`config.mk`:
```
export PLATFORM = asap7
export DESIGN_NAME = ppcm_wb_arbiter
export DESIGN_NICKNAME = d
export VERILOG_FILES = /design/src/rtl/ppcm_wb_arbiter.sv
export SDC_FILE = /design/constraint.sdc
export NUM_CORES = 1
export LEC_CHECK = 0
export ABC_AREA = 1
export BUFFER_PORTS_ARGS = -buffer_cell BUFx2_ASAP7_75t_R
export CAP_MARGIN = 40
export CORE_AREA = 1 1 10.5 10.7
export CORNER = WC
export DETAILED_ROUTE_END_ITERATION = 10
export DIE_AREA = 0 0 11.5 11.7
export GPL_TIMING_DRIVEN = 1
export MAX_ROUTING_LAYER = M5
export PLACE_DENSITY = 0.75
export RECOVER_POWER = 50
export SYNTH_ARGS = -nofsm -noshare
export SYNTH_HDL_FRONTEND = slang
export SYNTH_SLANG_ARGS = --single-unit
```
`constraint.sdc`:
```
# times in ps, capacitances in fF
create_clock -name clk -period 371 [get_ports clk]
set_clock_uncertainty 20 [all_clocks]
set_input_delay 74.2 -clock clk [delete_from_list [all_inputs] [get_ports clk]]
set_output_delay 74.2 -clock clk [all_outputs]
set_load 0.5 [all_outputs]
```
`src/rtl/ppcm_wb_arbiter.sv`:
```
// rtl/ppcm_wb_arbiter.sv - two-master round-robin Wishbone arbiter for wb_ppcm (optional PPCM_ARB_TIMEOUT_EN watchdog)
module ppcm_wb_arbiter #(
  parameter int ADDR_BITS = 32,
  parameter int TIMEOUT   = 1024
) (
  input  logic                 clk,
  input  logic                 rst,
  input  logic                 wbs0_cyc_i,
  input  logic                 wbs0_stb_i,
  input  logic [ADDR_BITS-1:0] wbs0_addr_i,
  input  logic [2:0]           wbs0_cti_i,
  input  logic [1:0]           wbs0_bte_i,
  input  logic [3:0]           wbs0_sel_i,
  input  logic                 wbs0_we_i,
  input  logic [31:0]          wbs0_data_i,
  output logic [31:0]          wbs0_data_o,
  output logic                 wbs0_ack_o,
  output logic                 wbs0_err_o,
  input  logic                 wbs1_cyc_i,
  input  logic                 wbs1_stb_i,
  input  logic [ADDR_BITS-1:0] wbs1_addr_i,
  input  logic [2:0]           wbs1_cti_i,
  input  logic [1:0]           wbs1_bte_i,
  input  logic [3:0]           wbs1_sel_i,
  input  logic                 wbs1_we_i,
  input  logic [31:0]          wbs1_data_i,
  output logic [31:0]          wbs1_data_o,
  output logic                 wbs1_ack_o,
  output logic                 wbs1_err_o,
  output logic                 wbm_cyc_o,
  output logic                 wbm_stb_o,
  output logic                 wbm_we_o,
  output logic [ADDR_BITS-1:0] wbm_addr_o,
  output logic [2:0]           wbm_cti_o,
  output logic [1:0]           wbm_bte_o,
  output logic [3:0]           wbm_sel_o,
  output logic [31:0]          wbm_data_o,
  input  logic [31:0]          wbm_data_i,
  input  logic                 wbm_ack_i,
  output logic [1:0]           grant
);

  typedef enum logic [1:0] {
    IDLE = 2'd0,
    OWN0 = 2'd1,
    OWN1 = 2'd2
  } state_t;

  state_t state;
  logic   last_owner;
  logic   err_q;

  // Ownership FSM: a master keeps the bus for its whole cyc span; ties go to
  // the master that did not own last, so the two alternate under contention.
  always_ff @(posedge clk) begin
    if (rst) begin
      state      <= IDLE;
      last_owner <= 1'b1;
      grant      <= 2'b00;
    end else begin
      case (state)
        IDLE: begin
          if (wbs0_cyc_i && wbs1_cyc_i) begin
            if (last_owner) begin
              state <= OWN0;
              grant <= 2'b01;
            end else begin
              state <= OWN1;
              grant <= 2'b10;
            end
          end else if (wbs0_cyc_i) begin
            state <= OWN0;
            grant <= 2'b01;
          end else if (wbs1_cyc_i) begin
            state <= OWN1;
            grant <= 2'b10;
          end
        end
        OWN0: begin
          if (!wbs0_cyc_i) begin
            state      <= IDLE;
            grant      <= 2'b00;
            last_owner <= 1'b0;
          end
        end
        OWN1: begin
          if (!wbs1_cyc_i) begin
            state      <= IDLE;
            grant      <= 2'b00;
            last_owner <= 1'b1;
          end
        end
        default: begin
          state <= IDLE;
          grant <= 2'b00;
        end
      endcase
    end
  end

  // Bus steering: the owner's request reaches the slave and only the owner
  // sees the response; everything reads as zero while idle.
  always_comb begin
    wbm_cyc_o   = 1'b0;
    wbm_stb_o   = 1'b0;
    wbm_we_o    = 1'b0;
    wbm_addr_o  = '0;
    wbm_cti_o   = 3'b000;
    wbm_bte_o   = 2'b00;
    wbm_sel_o   = 4'b0000;
    wbm_data_o  = 32'h0;
    wbs0_data_o = 32'h0;
    wbs0_ack_o  = 1'b0;
    wbs0_err_o  = 1'b0;
    wbs1_data_o = 32'h0;
    wbs1_ack_o  = 1'b0;
    wbs1_err_o  = 1'b0;
    case (state)
      OWN0: begin
        wbm_cyc_o   = wbs0_cyc_i;
        wbm_stb_o   = wbs0_stb_i;
        wbm_we_o    = wbs0_we_i;
        wbm_addr_o  = wbs0_addr_i;
        wbm_cti_o   = wbs0_cti_i;
        wbm_bte_o   = wbs0_bte_i;
        wbm_sel_o   = wbs0_sel_i;
        wbm_data_o  = wbs0_data_i;
        wbs0_data_o = wbm_data_i;
        wbs0_ack_o  = wbm_ack_i;
        wbs0_err_o  = err_q;
      end
      OWN1: begin
        wbm_cyc_o   = wbs1_cyc_i;
        wbm_stb_o   = wbs1_stb_i;
        wbm_we_o    = wbs1_we_i;
        wbm_addr_o  = wbs1_addr_i;
        wbm_cti_o   = wbs1_cti_i;
        wbm_bte_o   = wbs1_bte_i;
        wbm_sel_o   = wbs1_sel_i;
        wbm_data_o  = wbs1_data_i;
        wbs1_data_o = wbm_data_i;
        wbs1_ack_o  = wbm_ack_i;
        wbs1_err_o  = err_q;
      end
      default: begin
      end
    endcase
  end

`ifdef PPCM_ARB_TIMEOUT_EN
  localparam int WD_BITS = $clog2(TIMEOUT + 1);

  logic [WD_BITS-1:0] wd_cnt;

  // Stall watchdog: counts strobed cycles without ack. Ownership changes
  // always pass through IDLE where cyc is low, which clears the count.
  always_ff @(posedge clk) begin
    if (rst) begin
      wd_cnt <= '0;
      err_q  <= 1'b0;
    end else begin
      err_q <= 1'b0;
      if (!(wbm_cyc_o && wbm_stb_o) || wbm_ack_i) begin
        wd_cnt <= '0;
      end else if (wd_cnt == WD_BITS'(TIMEOUT - 1)) begin
        wd_cnt <= '0;
        err_q  <= 1'b1;
      end else begin
        wd_cnt <= wd_cnt + WD_BITS'(1);
      end
    end
  end
`else
  // Watchdog compiled out: the error lines stay constant low.
  assign err_q = (TIMEOUT < 0);
`endif

endmodule
```
==> flow_summary.yaml, run 1 <==
sta:
  period_share_pct: 117
  whs_ps: 23.9
  drv_slew: 0
  grt_setup_unrepaired: "yes"
  max-slew-margin-rel_pct: 69.8
  max_freq_ghz: 2.29
  hold_viol: 0
  fin_crit_ps: 436
  finalSetupViolCount: 144
  finalSetupTns_ps: -7597
  worst_pin_slew_ps: 96.5
  setup_ws_ps: -64.9
floorplan:
  initial_core_util_pct: 25.3
  die_area_sq_um: 135
  die_w_microns: 11.5
  io_pins: 333
  core_area_sq_um: 89.3
  die_y_microns: 11.7
  num_rows: 35
setup_path:
  critPathLaunch: "state[1]$_SDFFE_PP0P_"
  r2r_start: "state[1]$_SDFFE_PP0P_"
  start_kind: "flip-flop"
  critPathKind: "flip-flop to output pin"
  end_kind: "output pin"
  arrival_ps: 342
  crit_chain: "INVx8 > NOR2x2 > BUFx12f > AO22x1 > BUFx2"
  cp.buffers_inverters: 3
  critPathRequiredTime_ps: 277
  slowest_stage: "DFFHQNx2"
  path_delay_family: "flip-flops"
  critPathMaxFanout: 35
  cp_slowest_stage_delay_ps: 111
pwr:
  powerDensity_nw_per_um2: 3250
  vdd_ir_drop_max_mv: 1.09
  power_leakage_nw: 935
finish:
  fin_cells: 606
  diodes: 0
  syn_to_final_growth_pct: 135
  fin_area_sq_um: 53.2
  fillers: 508
  nets: 724
  layout-drive-gt1-share_pct: 78.4
routing:
  m2_length_microns: 403
  wl_m4_microns: 232
  vias_per_cell: 6.32
  num_vias: 3830
  drc: 0
  drtIter0Drc: 86
  antenna_left: 0
  routedWlPerCell_microns: 2.17
  totalWireLength_microns: 1320
  first_pass_iters: 3
  wl_m3_microns: 507
synthesis:
  ys_seq_elements: 3
  synth_top_area_share_pct: 25.8
  yosys_warnings: 1
  ys_async_sr_fraction_pct: 0
  synth_cell_types: 22
  synthTopCellsByArea: "AO22x2 26%, AND3x1 26%, AO22x1 20%"
  synth_top_area_cell: "AO22x2"
  synth_area_per_cell_sq_um: 0.112
  synthFlopType: "DFFHQNx1"
  synth_area_sq_um: 22.6
  synth_cells: 202
  yosysSeqAreaShare_pct: 3.87
cts:
  numCtsBuffers: 3
  cts-root-buf: "BUFx2"
  cts_tree: "built"
  cts.htree.levels: 1
  cts_buffer_depth: 2
  clkTransAtPathRegs_ps: 15
  clk_latency_ps: 50
  cts.sinks: 3
  hold_buffers: 0
place:
  placed_cells_incl_taps: 590
  gp_congestion: 0.679
  dpl_cell_area_sq_um: 47.5
  io_buffers: 330
  hpwl_microns: 1120
grt:
  grt_pass1_wl_microns: 1870
  gr-usage-all-layers_pct: 13.9
  grt_overflow: 0
  grt_max_degree: 36
  grt_pass1_vias: 3811
outcome:
  status: "finished with violations"
  violations: "setup timing"
min_path:
  min_from: "rst"
  min_path_type: "input port to flip-flop"
job:
  max_cap_violations: 0
[where the power goes]
part           internal (mW)  total (mW)  switching [mW]
sequential           0.00880     0.00999         0.00117
combinational         0.0971       0.151          0.0528
clock                0.00836      0.0122         0.00389
total                  0.114       0.173          0.0578
[cells in the final DEF (no fill, tap or decap)]
cell,synthesis,routed
BUFx2,21,234
BUFx3,0,106
AND3x1,66,66
AO22x2,40,44
AO22x1,35,31
BUFx12f,0,12
BUFx6f,7,11
INVx1,4,4
NAND2x1,4,4
INVx8,1,2
NOR2x1,2,2
AO21x1,2,2
AOI21x1,2,2
TIELOx1,1,2
BUFx4f,5,2
DFFHQNx2,0,2
NOR2x2,1,1
NAND2x2,1,1
INVx4,0,1
AO31x2,1,1
AND2x2,1,1
OR3x1,1,1
AO21x2,1,1
NAND3x1,1,1
DFFHQNx1,3,1
BUFx4,0,1
[final cells by class]
| class | instances | area (sq um) | share of cell area (%) |
|---|---|---|---|
| tap | 70 | 2.04 | 3.84 |
| multi-input combinational | 158 | 18.2 | 34.1 |
| sequential | 3 | 0.904 | 1.70 |
| inverter | 7 | 0.554 | 1.04 |
| timing repair buffer | 362 | 31.1 | 58.6 |
| tie | 2 | 0.0875 | 0.165 |
| clock buffer | 4 | 0.292 | 0.549 |
[flip-flops by register name, indices dropped and copies added, names as in the netlist]
name,cells
last_owner,1
state,2
[per-layer routing]
layer / vias to the layer above / share of wire, % / track usage [%]
M1: 1455 / - / -
M4: 179 / 18 / 7.41
M6: 0 / 0 / -
M3: 432 / 39 / 17.4
M7: - / 0 / -
M2: 1764 / 31 / 21.2
M5: 0 / 13 / 7.49
[metrics by stage]
step                      power (mW)  setup WS, ps  util (%)
after floorplan               0.0694          7.79         -
after global placement         0.132         -12.8      53.2
after detailed placement       0.133         -15.9      53.2
after CTS                      0.158         -64.2      55.8
after global routing           0.181         -75.2      59.5
final                          0.173         -64.9      59.5
[cell usage after synthesis, types with 2 or more instances]
cell	n
AND3x1	66
AO22x2	40
AO22x1	35
BUFx2	21
BUFx6f	7
BUFx4f	5
INVx1	4
NAND2x1	4
DFFHQNx1	3
AO21x1	2
AOI21x1	2
INVx2	2
NOR2x1	2
[logic make-up after synthesis]
kind of cell    synth area share (%)
compound gates                  49.5
flops                           3.87
buf+inv                         15.8
other cells                    0.194
simple gates                    30.7
[final timing paths]
kind	slack [ps]	cells past startpoint	end
setup reg to reg	-10	6	state[1]$_SDFFE_PP0P_
hold / removal	24	2	state[0]$_SDFFE_PP0P_
hold reg to reg	91	2	last_owner$_SDFFE_PP1P_
setup / recovery	-65	5	wbm_we_o
[repair_timing]
action	in CTS	in global routing
cloned	2	4
setup buffers	2	7
setup endpoints to repair	145	146
pin swaps	13	8
resized for setup	77	111
No activity file was read; power rests on OpenSTA's default activity.
==> run 2, diff against run 1 <==
Settings changed: REMOVE_ABC_BUFFERS from default to 1, SLEW_MARGIN from default to 40.
Clock period 371 ps to 404 ps, I/O delays scaled along.
==> run 2 against run 1 <==
  * The flow still finishes with violations (setup timing)
  * Final cell count shrank 2.6%
  * Sequential power shrank 8.8%
  * Power shrank 19%
  * Sequential cell count is the same
  * Critical path type unchanged
  * Count of clock-buffer cells in the layout is the same
  * Register-to-register slack gained 25 ps
  * Highest routed layer unchanged
  * Routed wire length grew 3.1%
  * Combinational power shrank 21%
  * Worst hold slack gained 7.2 ps
  * Sequential share of layout area grew 0.15 points
  * Final area shrank 8.1%
==> flow_summary.yaml, run 2 (synthesized netlist as in run 1, its figures left out) <==
cts:
  clk_latency_ps: 51
  cts_tree: "built"
  cts_buffer_depth: 2
  clkTransAtPathRegs_ps: 16
  cts.sinks: 3
  hold_buffers: 0
  cts.htree.levels: 1
  cts-root-buf: "BUFx2"
  numCtsBuffers: 3
finish:
  syn_to_final_growth_pct: 116
  layout-drive-gt1-share_pct: 77.3
  nets: 708
  fin_area_sq_um: 48.9
  largest_register_ffs: 2
  fillers: 460
  final_util_pct: 54.7
  reg_top3: "state: 2 flops, last_owner: 1 flops"
  regMostFlops: "state"
  final_common_cell: "BUFx2"
  diodes: 0
  layout.cells.most_common_list: "295 x BUFx2, 66 x AND3x1, 44 x BUFx3"
floorplan:
  initial_core_util_pct: 25.3
  core_area_sq_um: 89.3
  die_w_microns: 11.5
  die_area_sq_um: 135
  num_rows: 35
  die_y_microns: 11.7
  io_pins: 333
place:
  dpl_cell_area_sq_um: 47.0
  io_buffers: 330
  hpwl_microns: 1210
  gp_congestion: 0.720
routing:
  num_vias: 3745
  antenna_left: 0
  routedWlPerCell_microns: 2.30
  drtIter0Drc: 51
  totalWireLength_microns: 1360
  vias_per_cell: 6.35
  drc: 0
  first_pass_iters: 3
sta:
  period_share_pct: 109
  max_freq_ghz: 2.27
  worst_pin_slew_ps: 124
  finalSetupTns_ps: -4114
  fin_crit_ps: 441
  hold_viol: 0
  grt_setup_unrepaired: "yes"
  whs_ps: 31.1
  drv_slew: 0
  finalSetupViolCount: 142
  setup_ws_ps: -37.3
  max-slew-margin-rel_pct: 61.3
pwr:
  power_leakage_nw: 777
  power_mw: 0.140
  vdd_ir_drop_max_mv: 0.895
  powerDensity_nw_per_um2: 2870
setup_path:
  slowest_stage: "DFFHQNx2"
  critPathKind: "flip-flop to output pin"
  rr_worst_depth: 6
  cp.buffers_inverters: 3
  path_delay_family: "flip-flops"
  cp_slowest_stage_delay_ps: 111
  end_kind: "output pin"
  arrival_ps: 341
  critPathMaxFanout: 19
  crit_chain: "INVx8 > NOR2x2 > BUFx6f > AO22x1 > BUFx2"
  crit_cells: 5
  start_kind: "flip-flop"
  critPathRequiredTime_ps: 303
min_path:
  min_path_type: "input port to flip-flop"
  min_delay_path_depth: 2
outcome:
  status: "finished with violations"
  violations: "setup timing"
grt:
  grt_max_degree: 36
  grt_pass1_wl_microns: 1960
  gr-usage-all-layers_pct: 14.7
  grt_pass1_vias: 3744
  grt_overflow: 0
job:
  max_cap_violations: 0
run 2: cell count changes in the layout (fill, tap and decap cells not counted):
cell,delta
AO22x1,+2
AO22x2,-2
BUFx12f,-9
BUFx2,+61
BUFx3,-62
BUFx4f,-2
BUFx5,+1
BUFx6f,-5
INVx2,+1
INVx8,-1
run 2: metrics by stage:
| step | instances | worst slack, ps |
|---|---|---|
| detailed placement | 583 | -6.86 |
| global placement | 583 | -2.26 |
| finish | 590 | -37.3 |
| global route | 590 | -48.2 |
| CTS | 588 | -36.8 |
| floorplan | 170 | -222 |
run 2: layout make-up:
cell class	count	area, sq um	share of cell area (%)
Clock buffer	4	0.292	0.597
Multi-Input combinational cell	158	18.1	37.1
Tie cell	2	0.0875	0.179
Timing Repair Buffer	346	26.9	55.1
Tap cell	70	2.04	4.18
Inverter	7	0.467	0.955
Sequential cell	3	0.904	1.85
run 2: path summary, 6_finish.rpt:
| check | start | end | slack (ps) |
|---|---|---|---|
| worst max-delay path | state[1]$_SDFFE_PP0P_ | wbm_data_o[24] | -37 |
| worst min-delay path | rst | state[0]$_SDFFE_PP0P_ | 31 |
| worst max register to register | state[1]$_SDFFE_PP0P_ | state[1]$_SDFFE_PP0P_ | 15 |
| worst min register to register | last_owner$_SDFFE_PP1P_ | last_owner$_SDFFE_PP1P_ | 91 |
run 2: where the power goes:
group,leakage [nW],internal (mW),total [mW],switching (mW)
registers,9.98,0.00808,0.00911,0.00102
clock network,3.77,0.00768,0.0115,0.00379
logic,763,0.0741,0.120,0.0450
run 2: metal layers:
| metal | share of wire [%] | track usage, % | up-vias | wire length [microns] |
|---|---|---|---|---|
| M6 | 0 | - | 0 | 0 |
| M1 | - | - | 1423 | - |
| M7 | 0 | - | - | 0 |
| M5 | 13 | 7.93 | 0 | 181 |
| M4 | 22 | 10.1 | 152 | 301 |
| M3 | 35 | 18.0 | 438 | 473 |
| M2 | 29 | 21.0 | 1732 | 399 |
run 2: repair_timing:
item / in CTS / in global routing
gates cloned: 0 / 1
resized for setup: 53 / 8
pin swaps: 1 / 0
endpoints found under the setup margin: 144 / 143
setup buffers: 1 / 1
==> run 3, diff against run 2 <==
Settings changed: CTS_BUF_LIST from default to BUFx16f_ASAP7_75t_R.
==> run 3 against run 2 <==
  * The flow still finishes with violations (setup timing)
  * Register-to-register slack hardly changed
  * Non-clock buffer count is 1 higher
  * Combinational power hardly changed
  * Sequential share of layout area hardly changed
  * Sequential cell count stayed put
  * Final area is 1.9% higher
==> flow_summary.yaml, run 3 (synthesized netlist as in run 1, its figures left out) <==
outcome:
  status: "finished with violations"
  violations: "setup timing"
finish:
  nets: 709
  layout-drive-gt1-share_pct: 77.7
  final_common_cell: "BUFx2"
  fin_cells: 591
  syn_to_final_growth_pct: 121
  reg_top3: "state: 2 flops, last_owner: 1 flops"
  final_util_pct: 55.8
  fillers: 454
  largest_register_ffs: 2
  layout.cells.most_common_list: "285 x BUFx2, 66 x AND3x1, 51 x BUFx3"
  diodes: 0
  fin_area_sq_um: 49.8
  regMostFlops: "state"
grt:
  grt_overflow: 0
  grt.m3_usage_pct: 18.1
  grtUsagem2_pct: 21.6
  grt_pass1_wl_microns: 1980
  top_usage_layer: "M2"
  gr-usage-m4_pct: 9.64
  grt_pass1_vias: 3773
  grt_max_degree: 36
  gr-usage-all-layers_pct: 14.9
sta:
  whs_ps: 36.0
  period_share_pct: 108
  hold_viol: 0
  grt_setup_unrepaired: "yes"
  worst_pin_slew_ps: 99.3
  max_freq_ghz: 2.30
  max-slew-margin-rel_pct: 69.0
  setup_ws_ps: -30.6
  drv_slew: 0
  finalSetupViolCount: 142
  finalSetupTns_ps: -2786
  fin_crit_ps: 435
setup_path:
  crit_chain: "INVx8 > NAND2x2 > INVx4 > BUFx12f > AO22x1 > BUFx2"
  critPathRequiredTime_ps: 303
  cp-endpoint: "wbm_data_o[9]"
  cp.buffers_inverters: 4
  path_delay_family: "buffers and inverters"
  critPathMaxFanout: 31
  r2r_setup_slack_ps: 14
  r2r_start: "state[1]$_SDFFE_PP0P_"
  slowest_stage: "DFFHQNx2"
  start_kind: "flip-flop"
  worst_r2r_endpoint: "state[1]$_SDFFE_PP0P_"
  critPathLaunch: "state[1]$_SDFFE_PP0P_"
  rr_worst_depth: 6
  critPathKind: "flip-flop to output pin"
  crit_cells: 6
  arrival_ps: 334
  cp_slowest_stage_delay_ps: 99
  end_kind: "output pin"
routing:
  totalWireLength_microns: 1360
  routedWlPerCell_microns: 2.30
  drtIter0Drc: 37
  wl_m4_microns: 299
  vias_per_cell: 6.38
  wl_m3_microns: 475
  first_pass_iters: 3
  antenna_left: 0
  num_vias: 3773
  drc: 0
  m2_length_microns: 402
cts:
  cts_tree: "built"
  cts.sinks: 3
  cts_buffer_depth: 2
  numCtsBuffers: 3
  clkTransAtPathRegs_ps: 10
  cts-root-buf: "BUFx16f"
  cts.htree.levels: 1
  clk_latency_ps: 47
  hold_buffers: 0
pwr:
  vdd_ir_drop_max_mv: 1.93
  powerDensity_nw_per_um2: 3570
  power_leakage_nw: 804
  power_mw: 0.178
place:
  io_buffers: 330
  place_ws_ps: -6.86
  placed_cells_incl_taps: 583
  dpl_cell_area_sq_um: 47.0
  gp_congestion: 0.720
  hpwl_microns: 1210
job:
  max_cap_violations: 0
floorplan:
  die_w_microns: 11.5
  num_rows: 35
  initial_core_util_pct: 25.3
  die_y_microns: 11.7
  io_pins: 333
  core_area_sq_um: 89.3
  die_area_sq_um: 135
min_path:
  min_path_type: "input port to flip-flop"
[run 3: cell types whose count changed in the layout (fill, tap and decap cells not counted), sizes merged]
cell,delta
INV,+1
[run 3: what timing repair did]
item,in CTS,in global routing
pin swaps,2,0
setup buffers,2,0
setup endpoints to repair,144,142
gates cloned,2,0
resized for setup,62,12
[run 3: power by group]
group	total [mW]	leakage [nW]	internal, mW	switching, mW
registers	0.00915	9.98	0.00812	0.00102
clock network	0.0474	21.6	0.0402	0.00718
logic	0.121	772	0.0751	0.0454
total	0.178	804	0.123	0.0536
[run 3: layout make-up]
| type | instances | area [sq um] | share of cell area, % |
|---|---|---|---|
| timing repair buffer | 347 | 27.1 | 54.4 |
| inverter | 7 | 0.496 | 0.995 |
| clock inverter | 1 | 0.0437 | 0.0878 |
| sequential | 3 | 0.904 | 1.81 |
| multi-input combinational | 158 | 18.2 | 36.5 |
| clock buffer | 3 | 0.962 | 1.93 |
| tie | 2 | 0.0875 | 0.176 |
| tap | 70 | 2.04 | 4.10 |
[run 3: how the worst min path moves through the flow]
| stage | from | endpoint | slack (ps) | depth (start not counted) |
|---|---|---|---|---|
| 5_1_grt | rst | state[0]$_SDFFE_PP0P_ | 36 | 2 |
| 3_5_place_dp | rst | state[0]$_SDFFE_PP0P_ | 85 | 2 |
| 2_1_floorplan | rst | state[0]$_SDFFE_PP0P_ | 52 | 1 |
| 4_1_cts | rst | state[0]$_SDFFE_PP0P_ | 35 | 2 |
| 3_3_place_gp | rst | state[0]$_SDFFE_PP0P_ | 85 | 2 |
| 6_report | rst | state[0]$_SDFFE_PP0P_ | 36 | 2 |
[run 3: metal layers]
layer | vias to the layer above | part of all wire [%]
M4 | 152 | 22
M6 | 0 | 0
M5 | 0 | 13
M3 | 442 | 35
M7 | - | 0
M2 | 1754 | 30
M1 | 1425 | -
[run 3: worst register-to-register path: cells and delay by family (launching register included)]
kind                   cells  stage delay (ps)
buffers and inverters      2              116
and+or+nand+nor            3               93
DFF                        1              109
AOI/OAI and AO/OA          1               32
